**config.mk**
```make
export PLATFORM = asap7
export DESIGN_NAME = logic_unit_arbiter_flat
export DESIGN_NICKNAME = d
export VERILOG_FILES = /design/src/rtl/logic_arb_pkg.sv /design/src/rtl/logic_unit_arbiter_if.sv /design/src/rtl/logic_arb_pick.sv /design/src/rtl/logic_unit_arbiter.sv /design/src/flat_wrapper.sv
export SDC_FILE = /design/constraint.sdc
export NUM_CORES = 1
export LEC_CHECK = 0
export ABC_AREA = 1
export BUFFER_PORTS_ARGS = -buffer_cell BUFx2_ASAP7_75t_R
export CAP_MARGIN = 20
export CORE_ASPECT_RATIO = 1.1
export CORE_UTILIZATION = 28
export CORNER = BC
export DETAILED_ROUTE_END_ITERATION = 10
export GPL_ROUTABILITY_DRIVEN = 1
export HOLD_SLACK_MARGIN = 8.0
export PLACE_DENSITY = 0.6
export SLEW_MARGIN = 20
export SYNTH_ARGS = -nofsm -noshare
export SYNTH_HDL_FRONTEND = slang
export SYNTH_HIERARCHICAL = 1
export SYNTH_MINIMUM_KEEP_SIZE = 0
export SYNTH_SLANG_ARGS = --single-unit
export TNS_END_PERCENT = 50
```
**constraint.sdc**
```tcl
# times in ps, capacitances in fF
create_clock -name clk -period 180 [get_ports clk]
set_input_delay 9 -clock clk [delete_from_list [all_inputs] [get_ports clk]]
set_output_delay 9 -clock clk [all_outputs]
set_load 1 [all_outputs]
```
**src/rtl/logic_arb_pkg.sv**
```systemverilog
// Shared definitions for the logic-unit arbiter: operand width, FSM states
// and a one-hot to index helper.
package logic_arb_pkg;
  localparam int LU_W = 4;

  typedef enum logic {EMPTY = 1'b0, FULL = 1'b1} state_t;

  // Supports up to 8 requesters; callers zero-pad narrower vectors.
  function automatic logic [2:0] oh2idx(input logic [7:0] oh);
    logic [2:0] r;
    r = '0;
    for (int i = 0; i < 8; i++)
      if (oh[i]) r = r | 3'(i);
    return r;
  endfunction
endpackage

```
**src/rtl/logic_unit_arbiter_if.sv**
```systemverilog
// Request/unit/response bundle between requesters, the arbiter and the shared unit.
interface logic_unit_arbiter_if #(parameter int NREQ = 4, parameter int IDW = 3);
  import logic_arb_pkg::*;
  logic [NREQ-1:0]      req_valid;
  logic [NREQ-1:0]      req_ready;
  logic [LU_W*NREQ-1:0] req_a, req_b, req_c;
  logic [LU_W-1:0]      unit_a, unit_b, unit_c, unit_y;
  logic                 rsp_valid, rsp_ready;
  logic [LU_W-1:0]      rsp_data;
  logic [IDW-1:0]       rsp_id;
  logic                 busy;

  modport slave (
    input  req_valid, req_a, req_b, req_c, unit_y, rsp_ready,
    output req_ready, unit_a, unit_b, unit_c, rsp_valid, rsp_data, rsp_id, busy
  );
  modport master (
    output req_valid, req_a, req_b, req_c, unit_y, rsp_ready,
    input  req_ready, unit_a, unit_b, unit_c, rsp_valid, rsp_data, rsp_id, busy
  );
endinterface

```
**src/rtl/logic_arb_pick.sv**
```systemverilog
// Winner selection. LOGIC_ARB_RR_EN: round-robin from ptr; otherwise fixed
// priority (lowest index) with no pointer input.
module logic_arb_pick
  import logic_arb_pkg::*;
#(
  parameter int NREQ = 4,
  parameter int IDW  = 3
) (
  input  logic [NREQ-1:0] req_valid,
`ifdef LOGIC_ARB_RR_EN
  input  logic [IDW-1:0]  ptr,
`endif
  output logic [NREQ-1:0] win,
  output logic [IDW-1:0]  idx
);
  logic [NREQ-1:0] sel;

`ifdef LOGIC_ARB_RR_EN
  logic [NREQ-1:0] mask, hi;
  // Prefer requests at or above ptr; fall back to the full set to wrap.
  always_comb begin
    mask = ~((NREQ'(1) << ptr) - NREQ'(1));
    hi   = req_valid & mask;
    sel  = (|hi) ? hi : req_valid;
  end
`else
  assign sel = req_valid;
`endif

  assign win = sel & (~sel + NREQ'(1));
  assign idx = IDW'(oh2idx(8'(win)));
endmodule

```
**src/rtl/logic_unit_arbiter.sv**
```systemverilog
// Shares one combinational logic unit among NREQ requesters with a single
// registered valid/ready response. Policy selected by LOGIC_ARB_RR_EN.
module logic_unit_arbiter
  import logic_arb_pkg::*;
#(
  parameter int NREQ = 4,
  parameter int IDW  = 3
) (
  input logic clk,
  input logic rst_n,
  logic_unit_arbiter_if.slave bus
);
  state_t          state;
  logic            can_issue, grant;
  logic [NREQ-1:0] win;
  logic [IDW-1:0]  widx;
  logic [LU_W-1:0] mux_a, mux_b, mux_c;

`ifdef LOGIC_ARB_RR_EN
  logic [IDW-1:0] ptr;
  logic_arb_pick #(.NREQ(NREQ), .IDW(IDW)) u_pick (
    .req_valid(bus.req_valid), .ptr(ptr), .win(win), .idx(widx)
  );

  always_ff @(posedge clk or negedge rst_n)
    if (!rst_n)     ptr <= '0;
    else if (grant) ptr <= (widx == IDW'(NREQ-1)) ? '0 : widx + IDW'(1);
`else
  logic_arb_pick #(.NREQ(NREQ), .IDW(IDW)) u_pick (
    .req_valid(bus.req_valid), .win(win), .idx(widx)
  );
`endif

  // rst_n gates the grant so req_ready/unit_* fall immediately in reset.
  assign can_issue = (state == EMPTY) || bus.rsp_ready;
  assign grant     = rst_n && can_issue && (|bus.req_valid);
  assign bus.req_ready = grant ? win : '0;

  always_comb begin
    mux_a = '0;
    mux_b = '0;
    mux_c = '0;
    for (int i = 0; i < NREQ; i++)
      if (bus.req_ready[i]) begin
        mux_a = mux_a | bus.req_a[LU_W*i +: LU_W];
        mux_b = mux_b | bus.req_b[LU_W*i +: LU_W];
        mux_c = mux_c | bus.req_c[LU_W*i +: LU_W];
      end
  end

  assign bus.unit_a = mux_a;
  assign bus.unit_b = mux_b;
  assign bus.unit_c = mux_c;

  always_ff @(posedge clk or negedge rst_n)
    if (!rst_n) begin
      state        <= EMPTY;
      bus.rsp_data <= '0;
      bus.rsp_id   <= '0;
    end else if (grant) begin
      state        <= FULL;
      bus.rsp_data <= bus.unit_y;
      bus.rsp_id   <= widx;
    end else if (bus.rsp_ready) begin
      state        <= EMPTY;
    end

  assign bus.rsp_valid = (state == FULL);
  assign bus.busy      = (state == FULL) || (|bus.req_valid);
endmodule

```
**src/flat_wrapper.sv**
```systemverilog
// flat-port wrapper written by rule: the top's interface ports become plain ports
module logic_unit_arbiter_flat import logic_arb_pkg::*;
#(
  parameter int NREQ = 4,
  parameter int IDW  = 3
)
  (clk, rst_n, bus_req_valid, bus_req_a, bus_req_b, bus_req_c, bus_unit_y, bus_rsp_ready, bus_req_ready, bus_unit_a, bus_unit_b, bus_unit_c, bus_rsp_valid, bus_rsp_data, bus_rsp_id, bus_busy);
  logic_unit_arbiter_if #(.NREQ(NREQ), .IDW(IDW)) bus_i ();
  input logic clk;
  input logic rst_n;
  input wire logic [$bits(bus_i.req_valid)-1:0] bus_req_valid;
  input wire logic [$bits(bus_i.req_a)-1:0] bus_req_a;
  input wire logic [$bits(bus_i.req_b)-1:0] bus_req_b;
  input wire logic [$bits(bus_i.req_c)-1:0] bus_req_c;
  input wire logic [$bits(bus_i.unit_y)-1:0] bus_unit_y;
  input wire logic [$bits(bus_i.rsp_ready)-1:0] bus_rsp_ready;
  output wire logic [$bits(bus_i.req_ready)-1:0] bus_req_ready;
  output wire logic [$bits(bus_i.unit_a)-1:0] bus_unit_a;
  output wire logic [$bits(bus_i.unit_b)-1:0] bus_unit_b;
  output wire logic [$bits(bus_i.unit_c)-1:0] bus_unit_c;
  output wire logic [$bits(bus_i.rsp_valid)-1:0] bus_rsp_valid;
  output wire logic [$bits(bus_i.rsp_data)-1:0] bus_rsp_data;
  output wire logic [$bits(bus_i.rsp_id)-1:0] bus_rsp_id;
  output wire logic [$bits(bus_i.busy)-1:0] bus_busy;
  assign bus_i.req_valid = bus_req_valid;
  assign bus_i.req_a = bus_req_a;
  assign bus_i.req_b = bus_req_b;
  assign bus_i.req_c = bus_req_c;
  assign bus_i.unit_y = bus_unit_y;
  assign bus_i.rsp_ready = bus_rsp_ready;
  assign bus_req_ready = bus_i.req_ready;
  assign bus_unit_a = bus_i.unit_a;
  assign bus_unit_b = bus_i.unit_b;
  assign bus_unit_c = bus_i.unit_c;
  assign bus_rsp_valid = bus_i.rsp_valid;
  assign bus_rsp_data = bus_i.rsp_data;
  assign bus_rsp_id = bus_i.rsp_id;
  assign bus_busy = bus_i.busy;
  logic_unit_arbiter #(.NREQ(NREQ), .IDW(IDW)) u_core (.clk(clk), .rst_n(rst_n), .bus(bus_i));
endmodule
```
# ---- After elaboration in Yosys (flattened, before gate mapping)
# Cells that the tools add are included.
dict set report word_totals {
  ff_bits 8
  latchBits 0
  ram_bits 0
  mem_bits_ro 0
  inputBits 59
  out_inout_bits 25
  elab_cells 40
  mem_count 0
}
dict set report classes {
  addsub 1
  multipliers 0
  div 0
  order_cmp 0
  n_eq_ne 0
  shift 0
  mux 18
  bitwise_logic 12
  reduce_logical 6
}
# op count
set ops {}
lappend ops {{$mux 4} 13}
lappend ops {{$or 4x4->4} 9}
lappend ops {{$add 4x1->4 const B} 1}
lappend ops {{$and 4x4->4} 1}
lappend ops {{$mux 2} 2}
lappend ops {{$not 4->4} 1}
lappend ops {{$reduce_or 4->1} 1}
lappend ops {{$mux 1} 3}
lappend ops {{$logic_and 1x1->1} 2}
lappend ops {{$logic_or 1x1->1} 2}
lappend ops {{$reduce_bool 2->1} 1}
lappend ops {{$not 1->1} 1}

# ---- Depth between registers and ports, before layout
dict set report depth {
  word_depth 12
  ltp_mapped 8
  depth_no_buf 7
}

# ---- By module
# The synthesis kept the hierarchy.
# module instances cells_each area_each_um2 seq_area_each_um2
set modules_own_cells {}
lappend modules_own_cells {logic_unit_arbiter 1 185 16.446 3.033}
lappend modules_own_cells {logic_arb_pick 1 14 1.123 0.000}

# ---- Least setup slack after synthesis
# OpenSTA, ideal clock, no wires.
dict set report synth_path {
  path_kind {register to output}
  from {reg u_core.state (netlist: u_core/bus.rsp_valid)}
  to {out bus_unit_a[0]}
  arrival_time_ps 148.2
  t_required_ps 171.0
  slack_ps 22.8
  stages_incl_launch_ff 8
  path_buffers 1
  cell_sequence {DFFASRHQNx1 INVx2 AOI21x1 NAND3x1 BUFx6f NOR2x1 NOR2x1 NAND2x1}
}
dict set report synth_between {
  elab_chain_cells 12
}
# item line_no
set synth_lines {}
lappend synth_lines {{from (decl)} logic_unit_arbiter.sv:13} ;# state_t state;
lappend synth_lines {{from (signal assigned)} logic_unit_arbiter.sv:57} ;# state <= EMPTY;
lappend synth_lines {{from (signal assigned)} logic_unit_arbiter.sv:61} ;# state <= FULL;
lappend synth_lines {{from (signal assigned)} logic_unit_arbiter.sv:65} ;# state <= EMPTY;
lappend synth_lines {{$not 1->1 *} logic_unit_arbiter.sv:35} ;# assign can_issue = (state == EMPTY) || bus.rsp_ready;
lappend synth_lines {{$logic_or 1x1->1 *} logic_unit_arbiter.sv:35}
lappend synth_lines {{$logic_and 1x1->1 * (2 in series)} logic_unit_arbiter.sv:36} ;# assign grant = rst_n && can_issue && (|bus.req_valid);
lappend synth_lines {{$mux 4 *} logic_unit_arbiter.sv:37} ;# assign bus.req_ready = grant ? win : '0;
lappend synth_lines {{$mux 4} logic_unit_arbiter.sv:44} ;# if (bus.req_ready[i]) begin
lappend synth_lines {{$or 4x4->4} logic_unit_arbiter.sv:45} ;# mux_a = mux_a | bus.req_a[LU_W*i +: LU_W];
lappend synth_lines {{$mux 4} logic_unit_arbiter.sv:44}
lappend synth_lines {{$or 4x4->4} logic_unit_arbiter.sv:45}
lappend synth_lines {{$mux 4} logic_unit_arbiter.sv:44}
lappend synth_lines {{$or 4x4->4} logic_unit_arbiter.sv:45}
lappend synth_lines {{$mux 4 *} logic_unit_arbiter.sv:44}
lappend synth_lines {{to (decl)} flat_wrapper.sv:18} ;# output wire logic [$bits(bus_i.unit_a)-1:0] bus_unit_a;
# Mark *: on every way between the ends. The rest lies on a longest branch, timed or not.

# ---- Worst setup path in the final report
dict set report layout_path {
  from {reg u_core.state (netlist: u_core/bus.rsp_valid)}
  to {out bus_unit_c[1]}
}
dict set report layout_between {
  elab_chain_cells 12
}
# item line_no
set layout_lines {}
lappend layout_lines {{$not 1->1 *} logic_unit_arbiter.sv:35}
lappend layout_lines {{$logic_or 1x1->1 *} logic_unit_arbiter.sv:35}
lappend layout_lines {{$logic_and 1x1->1 * (2 in series)} logic_unit_arbiter.sv:36}
lappend layout_lines {{$mux 4 *} logic_unit_arbiter.sv:37}
lappend layout_lines {{$mux 4} logic_unit_arbiter.sv:44}
lappend layout_lines {{$or 4x4->4} logic_unit_arbiter.sv:47} ;# mux_c = mux_c | bus.req_c[LU_W*i +: LU_W];
lappend layout_lines {{$mux 4} logic_unit_arbiter.sv:44}
lappend layout_lines {{$or 4x4->4} logic_unit_arbiter.sv:47}
lappend layout_lines {{$mux 4} logic_unit_arbiter.sv:44}
lappend layout_lines {{$or 4x4->4} logic_unit_arbiter.sv:47}
lappend layout_lines {{$mux 4 *} logic_unit_arbiter.sv:44}
lappend layout_lines {{to (decl)} flat_wrapper.sv:20} ;# output wire logic [$bits(bus_i.unit_c)-1:0] bus_unit_c;
# Marks and branches as above.

==> results_dict.tcl <==
set metrics [dict create \
    outcome "finished, violations left" \
    failed_checks "negative setup slack" \
    clkTransAtPathRegs_ps 11 \
    rrSetupSlack_ps 28 \
    cp_num_cells 8 \
    ant_nets 0 \
    min_path_type "in2reg" \
    rsz0062_at_grt "true" \
    crit_top_cell "NOR2x1" \
    grt_pass1_wl_um 668 \
    crit_start "u_core/bus.rsp_valid" \
    drcViolationCount 0 \
    dp_hpwl_um 358.5 \
    r2r-start "u_core/bus.rsp_valid" \
    core-area_um2 60.80 \
    utilization 0.4427 \
    cts_buffer_depth 2 \
    ioPinCount 84 \
    powerDensity_nw_per_um2 9707 \
    worstPathArrival_ps 185 \
    syn_area_per_cell_um2 0.08829 \
    fin_nets 365 \
    fp.dieH_um 10.31 \
    critical_path_class "reg2out" \
    drtIter0Drc 14 \
    ys_ff_latch 8 \
    post_drt_wl_per_cell_um 1.137 \
    syn_area_um2 17.57 \
    netlist.area_leader.share 0.4133 \
    synth_seq_area_share 0.1726 \
    worst_pin_slew_ps 53.89 \
    min_period_ps 194.2 \
    n_antenna_cell 0 \
    yosysTopAreaCell "NOR2x1" \
    required_ps 171 \
    r2r_cells 6 \
    grt_max_degree 16 \
    dr.pass1.iters 3 \
    yosys.cell_types.count 18 \
    synth_area_leaders "NOR2x1 41%, DFFASRHQNx1 17%, INVx1 16%" \
    fp.dieW_um 9.552 \
    end_kind "primary output" \
    p_clk_frac 0.167 \
    dpl_worst_slack_ps 10.45 \
    startpoint_type "register" \
    cts.sinks 8 \
    drv_cap 0 \
    power.total_mw 0.2613 \
    p_leak_nw 14.43 \
    clock_latency_ps 27 \
    grt_use_total 0.05158 \
    placed_cells 349 \
    switching_share 0.3725 \
    fin_cells 364 \
    slew_headroom 0.8316 \
    crit_chain "INVx2, AOI21x1, NAND3x1, BUFx6f, NOR2x1, NOR2x1, NAND2x1, BUFx2" \
    maxClockFrequency_mhz 5149 \
    place.gp.congestion 0.5212 \
    combPwrFrac 0.552 \
    die-area_um2 98.45 \
    pwr-share-seq 0.280 \
    crit_family "simple AND/OR/NAND/NOR gates" \
    netSwitchingPower_mw 0.09732 \
    cts_buffers 3 \
    p_int_mw 0.1639 \
    yosys_warnings 34 \
    grt_pass1_vias 1696 \
    start_util 0.2890 \
    fin_skew_ps 1.392 \
    num_rows 30 \
    area_growth_pct 53.19 \
    worstPathMaxFanout 13 \
    ir_drop_mv 1.519 \
    m2_length_um 164 \
    crit_buf_inv 3 \
    setup_viol 12 \
    cp-endpoint "bus_unit_c[1]" \
    via_per_inst 4.489 \
    grt_overflow_total 0 \
    vias 1634 \
    nFillCells 361 \
    cts_root_buf "BUFx2" \
    cp_slowest_stage_delay_ps 42 \
    port_buffers 83 \
    finalMaxSlewViolations 0 \
    dr_wl_m3_um 152 \
    hold_viol_final 0 \
    cts_tree "done" \
    drive_above_1_share 0.3717 \
    h-tree-depth 1 \
    wl_um 414 \
    wl_m4_um 59 \
    r2r_end "u_core/bus.rsp_data[3]" \
    crit_slowest_cell "DFFASRHQNx1" \
    final.period_utilization 1.079 \
    synthCells 199 \
    setup_ws_ps -14.20 \
]
area by class of cell:
type | count | area [µm²] | share of cell area
tie | 9 | 0.3937 | 0.01463
timing repair buffer | 102 | 7.829 | 0.2909
tap | 60 | 1.750 | 0.06501
multi-input combinational | 116 | 10.76 | 0.3998
sequential | 8 | 3.033 | 0.1127
inverter | 66 | 2.931 | 0.1089
clock buffer | 3 | 0.2187 | 0.008126
worst min-delay path by stage:
stage                           startpoint  depth (start not counted)                     end
final                     bus_req_valid[0]                          3    u_core/bus.rsp_id[0]
after global routing      bus_req_valid[0]                          3    u_core/bus.rsp_id[0]
after CTS                 bus_req_valid[0]                          3    u_core/bus.rsp_id[0]
after detailed placement     bus_unit_y[2]                          2  u_core/bus.rsp_data[2]
after global placement               rst_n                          2  u_core/bus.rsp_data[0]
after floorplan                      rst_n                          0  u_core/bus.rsp_data[0]
logic make-up after synthesis:
group	after synthesis	synth area share
AND/OR/NAND/NOR	105	0.5494
buffers and inverters	73	0.2133
flip-flops	8	0.1726
other	2	0.004979
AO/OA/AOI/OAI	11	0.05975
power by group through the flow:
stage / clock (mW) / combinational (mW) / sequential (mW)
4_1_cts: 0.0444 / 0.145 / 0.0733
2_1_floorplan: 0 / 0.0795 / 0.0735
3_5_place_dp: 0 / 0.137 / 0.0743
6_report: 0.0437 / 0.144 / 0.0732
3_3_place_gp: 0 / 0.136 / 0.0742
5_1_grt: 0.0465 / 0.152 / 0.0740
metal layers:
layer,global-route usage,share of wire,up-vias
M2,0.1161,0.40,757
M5,0.03257,0.089,0
M1,-,-,738
M3,0.08525,0.37,100
M6,0,0,0
M7,0,0,-
M4,0.02211,0.14,39
flip-flops by register name, summed over array words and instances (netlist names):
signal,flops
u_core/bus.rsp_valid,1
u_core/bus.rsp_data,4
u_core/bus.rsp_id,3
synthesized netlist by cell type:
cell          n
AO21x1        8
BUFx2         2
OR2x4         1
AOI21x1       2
INVx1        63
OAI21x1       1
NAND2x1      14
BUFx3         1
NOR2x2        1
NOR2x1       83
DFFASRHQNx1   8
TIEHIx1       1
BUFx6f        4
AND2x6        1
TIELOx1       1
AND2x2        1
NAND3x1       4
INVx2         3
tightest hold or removal path: stages:
cell     delay (ps)
BUFx2            17
AOI21x1           7
AO21x1           15
layout by cell type, fill, tap and decap left out:
cell type and count:
BUFx6f 4, NOR2x2 2, INVx2 3, INVx1 63
NAND3x1 4, BUFx2 94, OAI21x1 1, NAND2x1 14
AND2x6 1, AND2x2 1, DFFASRHQNx1 8, TIEHIx1 8
BUFx3 7, NOR2x1 82, OR2x4 1, TIELOx1 1
AOI21x1 2, AO21x1 8
metrics by stage:
stage	hold WS, ps	setup TNS (ps)	instance area, µm²
global placement	23.41	0	25.59
CTS	8.924	-172.0	26.86
finish	8.907	-151.7	26.91
detailed placement	23.88	0	25.59
floorplan	-7.904	0	17.88
global route	9.081	-235.2	26.91
what timing repair did:
action	4_1_cts	5_1_grt
endpoints found under the hold margin	13	0
resized for setup	7	1
pin swaps	4	1
endpoints found under the setup margin	14	14
setup buffers	1	0
hold buffers	11	0
(Power assumes the default switching activity.)
